`src/rtl/imem_loader.sv`:
```
// imem_loader: streams a length-prefixed program image from a byte source
// into a 128 x 32-bit instruction memory, holding the CPU in reset meanwhile.
// Stream format: one length byte L (word count N = L+1), then 4*N data bytes
// assembled little-endian into words written at addresses 0..N-1.
// Optional feature macro: LOADER_CHECKSUM_EN adds a trailing 8-bit checksum
// byte (sum mod 256 of all data bytes) and drives o_err on mismatch.
module imem_loader (
    input  logic        i_clk,
    input  logic        i_rst,
    input  logic        i_start,
    input  logic        i_byteValid,
    input  logic [7:0]  i_byteData,
    output logic        o_byteReady,
    output logic        o_we,
    output logic [6:0]  o_waddr,
    output logic [31:0] o_wdata,
    output logic        o_cpuHold,
    output logic        o_done,
    output logic        o_err
);

    typedef enum logic [2:0] {
        ST_IDLE = 3'd0,
        ST_LEN  = 3'd1,
        ST_DATA = 3'd2,
`ifdef LOADER_CHECKSUM_EN
        ST_CHK  = 3'd3,
`endif
        ST_DONE = 3'd4
    } state_t;

    state_t      r_state;
    logic        r_we;
    logic [6:0]  r_waddr;
    logic [31:0] r_wdata;
    logic        r_cpuHold;
    logic        r_done;
    logic [1:0]  r_byteIdx;
    logic [23:0] r_assem;
    logic [6:0]  r_lastIdx;
`ifdef LOADER_CHECKSUM_EN
    logic [7:0]  r_sum;
    logic        r_err;
`endif

    logic        w_byteReady;
    logic        w_accept;

    // A byte is only taken while streaming, and never during the write-strobe
    // cycle, so a word is fully committed before the next one starts.
    always_comb begin
        w_byteReady = 1'b0;
        if ((r_state == ST_LEN) || (r_state == ST_DATA)
`ifdef LOADER_CHECKSUM_EN
            || (r_state == ST_CHK)
`endif
           ) begin
            w_byteReady = ~r_we;
        end
    end

    assign w_accept    = i_byteValid & w_byteReady;

    assign o_byteReady = w_byteReady;
    assign o_we        = r_we;
    assign o_waddr     = r_waddr;
    assign o_wdata     = r_wdata;
    assign o_cpuHold   = r_cpuHold;
    assign o_done      = r_done;
`ifdef LOADER_CHECKSUM_EN
    assign o_err       = r_err;
`else
    assign o_err       = 1'b0;
`endif

    // Loader FSM with registered outputs; reset wins over start and transfers.
    always_ff @(posedge i_clk) begin
        if (i_rst) begin
            r_state   <= ST_IDLE;
            r_we      <= 1'b0;
            r_waddr   <= 7'd0;
            r_wdata   <= 32'd0;
            r_cpuHold <= 1'b0;
            r_done    <= 1'b0;
            r_byteIdx <= 2'd0;
            r_assem   <= 24'd0;
            r_lastIdx <= 7'd0;
`ifdef LOADER_CHECKSUM_EN
            r_sum     <= 8'd0;
            r_err     <= 1'b0;
`endif
        end else begin
            case (r_state)
                ST_IDLE, ST_DONE: begin
                    if (i_start) begin
                        r_state   <= ST_LEN;
                        r_byteIdx <= 2'd0;
                        r_waddr   <= 7'd0;
                        r_done    <= 1'b0;
                        r_cpuHold <= 1'b1;
`ifdef LOADER_CHECKSUM_EN
                        r_sum     <= 8'd0;
                        r_err     <= 1'b0;
`endif
                    end
                end

                ST_LEN: begin
                    if (w_accept) begin
                        // L is limited to 0..127, so the low seven bits are the last word index.
                        r_lastIdx <= i_byteData[6:0];
                        r_state   <= ST_DATA;
                    end
                end

                ST_DATA: begin
                    if (r_we) begin
                        r_we <= 1'b0;
                        if (r_waddr == r_lastIdx) begin
`ifdef LOADER_CHECKSUM_EN
                            r_state   <= ST_CHK;
`else
                            r_state   <= ST_DONE;
                            r_done    <= 1'b1;
                            r_cpuHold <= 1'b0;
`endif
                        end else begin
                            r_waddr <= r_waddr + 7'd1;
                        end
                    end else if (w_accept) begin
`ifdef LOADER_CHECKSUM_EN
                        r_sum <= r_sum + i_byteData;
`endif
                        r_byteIdx <= r_byteIdx + 2'd1;
                        case (r_byteIdx)
                            2'd0:    r_assem[7:0]   <= i_byteData;
                            2'd1:    r_assem[15:8]  <= i_byteData;
                            2'd2:    r_assem[23:16] <= i_byteData;
                            default: begin
                                r_wdata <= {i_byteData, r_assem};
                                r_we    <= 1'b1;
                            end
                        endcase
                    end
                end

`ifdef LOADER_CHECKSUM_EN
                ST_CHK: begin
                    if (w_accept) begin
                        r_err     <= (i_byteData != r_sum);
                        r_state   <= ST_DONE;
                        r_done    <= 1'b1;
                        r_cpuHold <= 1'b0;
                    end
                end
`endif

                default: begin
                    r_state <= ST_IDLE;
                end
            endcase
        end
    end

endmodule

```
`config.mk`:
```
export PLATFORM = ihp-sg13g2
export DESIGN_NAME = imem_loader
export DESIGN_NICKNAME = d
export VERILOG_FILES = /design/src/rtl/imem_loader.sv
export SDC_FILE = /design/constraint.sdc
export NUM_CORES = 1
export LEC_CHECK = 0
export BUFFER_PORTS_ARGS = -buffer_cell sg13g2_buf_2
export CAP_MARGIN = 10
export CORE_AREA = 17 17 128 131
export DETAILED_ROUTE_END_ITERATION = 6
export DIE_AREA = 0 0 145 148
export PLACE_DENSITY = 0.83
export SYNTH_ARGS = -nofsm -noshare
export SYNTH_HDL_FRONTEND = slang
export SYNTH_SLANG_ARGS = --single-unit
```
`constraint.sdc`:
```
create_clock -name i_clk -period 3 [get_ports i_clk]
set_clock_uncertainty 0.2 [all_clocks]
set_input_delay 0.15 -clock i_clk [delete_from_list [all_inputs] [get_ports i_clk]]
set_output_delay 0.15 -clock i_clk [all_outputs]
set_load 0.005 [all_outputs]
```
# Word level (Yosys, flattened, before mapping)

Index checks and enable logic that the tools add are counted.
W data, S select, Z words.

Register bits: 78
Input bits: 12

Mux-type cells: 25
Bitwise operators: 3
Reductions and logical operators: 15
Add/subtract/negate cells: 2
Equality and inequality tests: 13

Operator list:

| cell                  | number |
|---|---|
| $reduce_and A4 Y1     | 8 |
| $mux W7               | 3 |
| $pmux W7 S2           | 1 |
| $mux W3               | 4 |
| $ne A2 B2 Y1 const B  | 6 |
| $mux W1               | 10 |
| $pmux W3 S3           | 1 |
| $add A7 B1 Y7 const B | 1 |
| $eq A7 B7 Y1          | 1 |
| $mux W2               | 3 |
| $pmux W1 S2           | 2 |
| $pmux W2 S2           | 1 |
| $eq A3 B1 Y1 const B  | 1 |
| $eq A3 B2 Y1 const B  | 1 |
| $eq A3 B3 Y1 const B  | 1 |
| $logic_not A3 Y1      | 1 |
| $reduce_or A3 Y1      | 1 |
| $add A2 B1 Y2 const B | 1 |
| $eq A2 B1 Y1 const B  | 1 |
| $eq A2 B2 Y1 const B  | 1 |
| $logic_not A2 Y1      | 1 |
| $ne A2 B1 Y1 const B  | 1 |
| $not A1 Y1            | 2 |
| $reduce_and A2 Y1     | 1 |
| other kinds (4)       | 4 |

# Longest topological paths before layout

Gate-level depths: netlist of run 1.

Depth in word-level cells: 7
Gate-level depth with buffers: 7

# Worst setup path after synthesis of run 1

OpenSTA, ideal clock, no wires.

Path kind: reg-to-reg
Start: reg r_waddr[2], in the netlist o_waddr[2]
End: reg r_waddr[1], in the netlist o_waddr[1]
Setup time: 0.126 ns
Cell stages (with the launch flop): 7
Path buffers: 1
Setup slack: 1.721 ns
Clock period less this slack: 1.279 ns
Data arrival time: 0.952 ns
Path through: dfrbpq_1 -> xor2_1 -> nor4_1 -> and3_1 -> buf_8 -> o21ai_1 -> a21oi_1

Word-level cells in the longest chain between the ends: 3

Ends and longest elaborated chain:

| what                        | RTL line | RTL |
|---|---|---|
| from (decl)                 | 34       | `logic [6:0] r_waddr;` |
| from (signal assigned)      | 128      | `r_waddr <= r_waddr + 7'd1;` |
| $eq A7 B7 Y1                | 119      | `if (r_waddr == r_lastIdx) begin` |
| $ne A2 B2 Y1 (no line)      | --       |  |
| $reduce_and A4 Y1 (no line) | --       |  |

No other way between the ends.
A chain may end at the register's enable or synchronous reset.

# Worst setup path in the final report of run 1

Start: reg r_state[0]
End: reg r_wdata[9], in the netlist o_wdata[9]

Word-level cells in the longest chain between the ends: 5

Ends and longest elaborated chain:

| what                                         | RTL line | RTL |
|---|---|---|
| from (decl)                                  | 32       | `state_t r_state;` |
| from (signal assigned)                       | 79       | `r_state <= ST_IDLE;` |
| from (signal assigned)                       | 96       | `r_state <= ST_LEN;` |
| from (signal assigned)                       | 112      | `r_state <= ST_DATA;` |
| $eq A3 B1 Y1 or $eq A3 B2 Y1 (tied branches) | 53, 93   |  |
| $logic_or A1 B1 Y1                           | 53       | `if ((r_state == ST_LEN) \|\| (r_state == ST_DATA)` |
| $mux W1                                      | 53       |  |
| $and A1 B1 Y1                                | 62       | `assign w_accept = i_byteValid & w_byteReady;` |
| $reduce_and A4 Y1 (no line) (*)              | --       |  |
| to (signal assigned)                         | 140      | `r_wdata <= {i_byteData, r_assem};` |
| to (decl)                                    | 35       | `logic [31:0] r_wdata;` |

Every way passes the cells marked *; elsewhere a longest branch is shown, timed or not.

==> flow_summary.json, run 1 <==
{
  "status": "complete, but fails checks",
  "violations": "max-fanout violations",
  "p_int_mw": 1.850,
  "reg2reg_to": "o_wdata[9]$_SDFFE_PP0P_",
  "port_buffers": 54,
  "cp_common_cell": "buf_1",
  "hold_viol_final": 0,
  "grt_pass1_wl_um": 19410,
  "crit_path_max_fanout": 8,
  "maxSlewHeadroom": 0.8429,
  "final_cells": 549,
  "synth_cell_types": 34,
  "fillerInstances": 605,
  "post-route-period-util": 0.6136,
  "nNetsFinal": 561,
  "row_count": 29,
  "dr.pass1.iters": 4,
  "tightest_slew_ns": 0.3938,
  "die-area_mm2": 0.02146,
  "netlist_instances": 386,
  "clock_latency_ns": 0.33,
  "hold_class": "reg2reg",
  "ys_seq_elements": 78,
  "gp_congestion": 0.4985,
  "worst_ir_drop_vdd_v": 0.002728,
  "required_ns": 3.00,
  "crit_type": "reg2reg",
  "cp-start-kind": "register",
  "holdPathEnd": "o_done$_SDFFE_PP0P_",
  "cp-end-kind": "register",
  "hold_depth": 2,
  "routed_wl_um": 11950,
  "htreeDepth": 4,
  "postCtsSetupBuffers": 0,
  "finalSetupTns_ns": 0,
  "hold_buffers": 12,
  "dp_cells": 518,
  "hold_ws_ns": 0.09277,
  "syn-cell-area_mm2": 0.006590,
  "power_mw": 2.167,
  "drv_cap": 0,
  "cts_buffers": 17,
  "reg2reg_slack_ns": 1.16,
  "viasPerCell": 5.475,
  "clock.fmax_mhz": 543.2,
  "io_pins": 56,
  "grt_max_degree": 17,
  "via_count": 3006,
  "seqPwrFrac": 0.656,
  "wl_per_cell_um": 21.77,
  "reg2reg_from": "r_state[0]$_SDFFE_PP0P_",
  "switching_share": 0.1460,
  "start_util": 0.5445,
  "chipHeight_um": 148,
  "track_usage": 0.07994,
  "syn_area_per_cell_um2": 17.07,
  "min_period_ns": 1.841,
  "drv_slew": 0,
  "die_w_um": 145,
  "power_density_mw_per_mm2": 266.0,
  "syn_to_final_growth_pct": 23.60,
  "synth.yosys.seq_area_share": 0.5799,
  "cts_tree": "done",
  "combPwrFrac": 0.037,
  "drv_fanout": 1,
  "clkTransAtPathRegs_ns": 0.03,
  "cpMaxStageDelayCell": "and4_1",
  "post_cts_resized": 0,
  "power_switching_mw": 0.3164,
  "rsz0062_at_grt": "no",
  "ys.flop_type": "dfrbpq_1",
  "cp_num_buf_inv": 3,
  "critical-path-top-delay-family": "simple AND/OR/NAND/NOR gates",
  "drc": 0,
  "crit_chain": "nand2b_2, nor2_2, and4_1, buf_1, buf_1, buf_1, nand2_1, a21oi_1",
  "clockBufferDepth": 2,
  "cts_sinks": 78,
  "drive_above_1_share": 0.1457,
  "antenna_found_initial": 0,
  "cp_slowest_stage_delay_ns": 0.27,
  "r2r_cells": 8,
  "drt-initial-drc-count": 170,
  "setup_viol": 0,
  "power.leakage_nw": 286.9,
  "worstPathArrival_ns": 1.84,
  "clkPwrFrac": 0.307,
  "antenna_left": 0,
  "root_buffer": "buf_4",
  "hpwl_um": 9102,
  "tap_cells": 0,
  "gr-total-overflow": 0,
  "synth_warnings": 1,
  "core_area_mm2": 0.01210,
  "worstHoldStart": "o_done$_SDFFE_PP0P_",
  "first_global_vias": 3053,
  "diodes": 0
}
[synthesized netlist by cell type (2+ instances only)]
cell type	n	area share
dfrbpq_1	78	0.58
nand4_1	2	0.0033
buf_2	6	0.0083
a21oi_1	75	0.10
nand2b_2	3	0.0066
nand3b_1	4	0.0077
nor4_2	2	0.0066
nor2b_1	3	0.0041
nor2_1	8	0.0088
xor2_1	7	0.015
o21ai_1	13	0.018
nor2_2	2	0.0033
and2_1	4	0.0055
and4_1	2	0.0044
inv_1	6	0.0050
a21o_1	3	0.0058
nor4_1	2	0.0033
or3_1	3	0.0058
buf_8	5	0.018
a22oi_1	4	0.0066
buf_1	12	0.013
nor3_1	7	0.0096
nand2_1	114	0.13
nand2b_1	11	0.015
[routing by layer]
metal,share of wire,wire (µm),GRT usage,vias to the layer above
Metal1,-,-,-,1597
Metal2,0.56,6661,0.2192,1351
Metal3,0.41,4906,0.1152,55
Metal4,0.029,345,0,3
Metal5,0.0034,41,0,-
[kinds of logic after synthesis]
group / after synthesis / synth area share
XOR/XNOR: 8 / 0.01762
other: 2 / 0.002203
AND/OR/NAND/NOR: 172 / 0.2181
AO/OA/AOI/OAI: 96 / 0.1357
flip-flops: 78 / 0.5799
buffers and inverters: 30 / 0.04653
[worst reg2reg max path, stage delays in order, from the launching register on]
cell      delay (ns)
dfrbpq_1        0.22
nand2b_2        0.16
nor2_2          0.14
and4_1          0.27
buf_1           0.18
buf_1           0.18
buf_1           0.19
nand2_1         0.10
a21oi_1         0.08
[registers in the layout, indices dropped and copies added, names as in the netlist]
| register | cells |
|---|---|
| r_state | 3 |
| r_assem | 24 |
| o_wdata | 32 |
| r_lastIdx | 7 |
| o_waddr | 7 |
| o_done | 1 |
| o_we | 1 |
| o_cpuHold | 1 |
| r_byteIdx | 2 |
[area by class of cell]
class                           instances  area, µm²  share of cell area
Inverter                                6      32.66            0.004010
Clock inverter                          2      10.89            0.001337
Sequential cell                        78       3821              0.4691
Timing Repair Buffer                   91      867.3              0.1065
Clock buffer                           17      391.9             0.04812
Multi-Input combinational cell        276       2448              0.3005
Tie cell                               79      573.4             0.07039
[placed cells by master (no fill, tap or decap), drive strengths merged, types with 4 or more instances in the layout]
cell,count
dlygate4sd3,12
and2,4
nor2b,4
buf,96
a21oi,75
xor2,7
nand3b,4
tiehi,78
dfrbpq,78
nand2b,14
a22oi,4
nor3,7
nor2,10
o21ai,13
nand2,115
nor4,4
inv,8
[worst max-delay path by stage]
stage	start	end	slack, ns	cells after the start
floorplan	o_waddr[2]$_SDFFE_PP0P_	o_waddr[1]$_SDFFE_PP0P_	1.72	6
global placement	r_state[0]$_SDFFE_PP0P_	o_wdata[11]$_SDFFE_PP0P_	1.28	8
detailed placement	r_state[0]$_SDFFE_PP0P_	o_wdata[9]$_SDFFE_PP0P_	1.17	8
CTS	r_state[0]$_SDFFE_PP0P_	o_wdata[9]$_SDFFE_PP0P_	1.16	8
global route	r_state[0]$_SDFFE_PP0P_	o_wdata[31]$_SDFFE_PP0P_	1.01	8
finish	r_state[0]$_SDFFE_PP0P_	o_wdata[9]$_SDFFE_PP0P_	1.16	8
[metrics by stage]
stage / util / setup WS [ns] / instance area (µm²)
4_1_cts: 0.6730 / 1.157 / 8145
5_1_grt: 0.6730 / 1.006 / 8145
6_report: 0.6730 / 1.159 / 8145
2_1_floorplan: - / 1.721 / 7149
3_5_place_dp: 0.6235 / 1.171 / 7546
3_3_place_gp: 0.6235 / 1.277 / 7546
[power groups by stage]
| stage | combinational [mW] | sequential [mW] | clock, mW |
|---|---|---|---|
| 3_3_place_gp | 0.0666 | 1.44 | 0 |
| 2_1_floorplan | 0.0453 | 1.43 | 0 |
| 3_5_place_dp | 0.0683 | 1.44 | 0 |
| 5_1_grt | 0.0895 | 1.42 | 0.720 |
| 4_1_cts | 0.0779 | 1.42 | 0.682 |
| 6_report | 0.0800 | 1.42 | 0.665 |
(Power assumes the default switching activity.)
==> run 2: changes to the inputs <==
--- a/config.mk
+++ b/config.mk
@@ -7,10 +7,10 @@
 export LEC_CHECK = 0
 export BUFFER_PORTS_ARGS = -buffer_cell sg13g2_buf_2
 export CAP_MARGIN = 10
-export CORE_AREA = 17 17 128 131
+export CORE_AREA = 17 17 132 135
 export DETAILED_ROUTE_END_ITERATION = 6
-export DIE_AREA = 0 0 145 148
-export PLACE_DENSITY = 0.83
+export DIE_AREA = 0 0 149 152
+export PLACE_DENSITY = 0.81
 export SYNTH_ARGS = -nofsm -noshare
 export SYNTH_HDL_FRONTEND = slang
 export SYNTH_SLANG_ARGS = --single-unit
==> constraint.sdc (replaced) <==
create_clock -name i_clk -period 1.5 [get_ports i_clk]
set_clock_uncertainty 0.2 [all_clocks]
set_input_delay 0.075 -clock i_clk [delete_from_list [all_inputs] [get_ports i_clk]]
set_output_delay 0.075 -clock i_clk [all_outputs]
set_load 0.005 [all_outputs]
==> flow_summary.json, run 2 (synthesized netlist as in run 1, its figures left out) <==
{
  "status": "complete, but fails checks",
  "violations": "max-fanout violations",
  "row_count": 30,
  "cp-end-kind": "register",
  "wl_metal4_um": 573,
  "min_period_ns": 1.396,
  "reg2reg_slack_ns": 0.10,
  "hpwl_um": 9234,
  "cts_buffers": 17,
  "wl_metal3_um": 4930,
  "crit_path_max_fanout": 8,
  "reg2reg_from": "r_state[0]$_SDFFE_PP0P_",
  "p_int_mw": 3.706,
  "drt-initial-drc-count": 349,
  "tightest_slew_ns": 0.2640,
  "wl_metal2_um": 6887,
  "nNetsFinal": 578,
  "first_global_vias": 3173,
  "syn_to_final_growth_pct": 26.21,
  "grt_max_degree": 17,
  "worst-path-stages": 6,
  "cp_slowest_stage_delay_ns": 0.26,
  "clkTransAtPathRegs_ns": 0.03,
  "power_density_mw_per_mm2": 523.5,
  "hold_class": "in2reg",
  "largest_reg_flops": 32,
  "htreeDepth": 4,
  "core_area_mm2": 0.01301,
  "start_util": 0.5066,
  "worstHoldStart": "i_rst",
  "mostFrequentLayoutCells": "nand2_1, tiehi, dfrbpq_1, a21oi_1, buf_2",
  "cpMaxStageDelayCell": "nor2b_2",
  "drv_cap": 0,
  "clockBufferDepth": 2,
  "tap_cells": 0,
  "root_buffer": "buf_4",
  "fin_area_mm2": 0.008317,
  "final_cells": 566,
  "setup_viol": 0,
  "drv_slew": 0,
  "dr.pass1.iters": 4,
  "drive_above_1_share": 0.1625,
  "switching_share": 0.1487,
  "via_count": 3107,
  "die-area_mm2": 0.02265,
  "drv_fanout": 1,
  "required_ns": 1.51,
  "fin_util": 0.6393,
  "antenna_left": 0,
  "dp_cells": 531,
  "rsz0062_at_grt": "no",
  "crit_start": "r_state[0]$_SDFFE_PP0P_",
  "combPwrFrac": 0.038,
  "cp-start-kind": "register",
  "power_switching_mw": 0.6475,
  "power_mw": 4.354,
  "clock.fmax_mhz": 716.1,
  "placed_area_mm2": 0.007679,
  "worstPathArrival_ns": 1.41,
  "hold_viol_final": 0,
  "critical-path-top-delay-family": "simple AND/OR/NAND/NOR gates",
  "cts_tree": "done",
  "power.leakage_nw": 331.4,
  "final_common_cell": "nand2_1",
  "clock_latency_ns": 0.34,
  "track_usage": 0.07681,
  "hold_ws_ns": 0.07082,
  "seqPwrFrac": 0.653,
  "crit_chain": "nand2b_2, buf_1, nor4_2, nor2b_2, nand2_1, a21oi_1",
  "die_w_um": 149,
  "maxSlewHeadroom": 0.8947,
  "io_pins": 56,
  "cts_sinks": 78,
  "clkPwrFrac": 0.308,
  "worst_ir_drop_vdd_v": 0.006454,
  "crit_type": "reg2reg",
  "gr-total-overflow": 0,
  "finalWorstSetupSlack_ns": 0.1036,
  "viasPerCell": 5.489,
  "grt_pass1_wl_um": 19650,
  "gp_congestion": 0.4854,
  "drc": 0,
  "chipHeight_um": 152,
  "diodes": 0,
  "hold_depth": 3,
  "r2r_cells": 6,
  "pre_cts_slack_ns": 0.07759,
  "fillerInstances": 673,
  "post-route-period-util": 0.9309,
  "cp_num_buf_inv": 1,
  "wl_per_cell_um": 21.89,
  "port_buffers": 54,
  "routed_wl_um": 12390,
  "finalSetupTns_ns": 0,
  "antenna_found_initial": 0
}
## run 2: power by group through the flow
stage | registers, mW | clock network, mW | logic [mW]
floorplan | 2.87 | 0 | 0.0906
global placement | 2.87 | 0 | 0.138
detailed placement | 2.87 | 0 | 0.141
CTS | 2.84 | 1.36 | 0.159
global route | 2.84 | 1.46 | 0.186
finish | 2.84 | 1.34 | 0.167
## run 2: area by class of cell
class | count | area, µm² | area share
inverter | 6 | 32.66 | 0.003927
clock buffer | 17 | 391.9 | 0.04712
timing repair buffer | 108 | 1027 | 0.1235
multi-input combinational | 276 | 2459 | 0.2956
tie | 79 | 573.4 | 0.06894
sequential | 78 | 3823 | 0.4596
clock inverter | 2 | 10.89 | 0.001309
## run 2: path summary, 6_finish.rpt
path                                                  to
worst min-delay path              o_cpuHold$_SDFFE_PP0P_
worst max register to register   r_assem[4]$_SDFFE_PP0P_
worst max-delay path             r_assem[4]$_SDFFE_PP0P_
worst min register to register  o_wdata[17]$_SDFFE_PP0P_
## run 2: worst reg2reg max path: stages, from the launching register on
cell and delay, ns:
dfrbpq_2 0.21, nand2b_2 0.15, buf_1 0.10, nor4_2 0.17
nor2b_2 0.26, nand2_1 0.11, a21oi_1 0.07
## run 2: per-layer routing
metal | part of all wire | global-route usage | vias up
Metal1 | - | - | 1631
Metal5 | 0 | 0 | -
Metal3 | 0.40 | 0.1107 | 81
Metal4 | 0.046 | 0.002546 | 0
Metal2 | 0.56 | 0.2031 | 1395
## run 2: timing repair
item                                    in CTS  in global routing
endpoints found under the setup margin       0                 31
endpoints found under the hold margin       59                  0
setup buffers                                0                  5
hold buffers                                11                  0
gates resized for setup                      0                  6
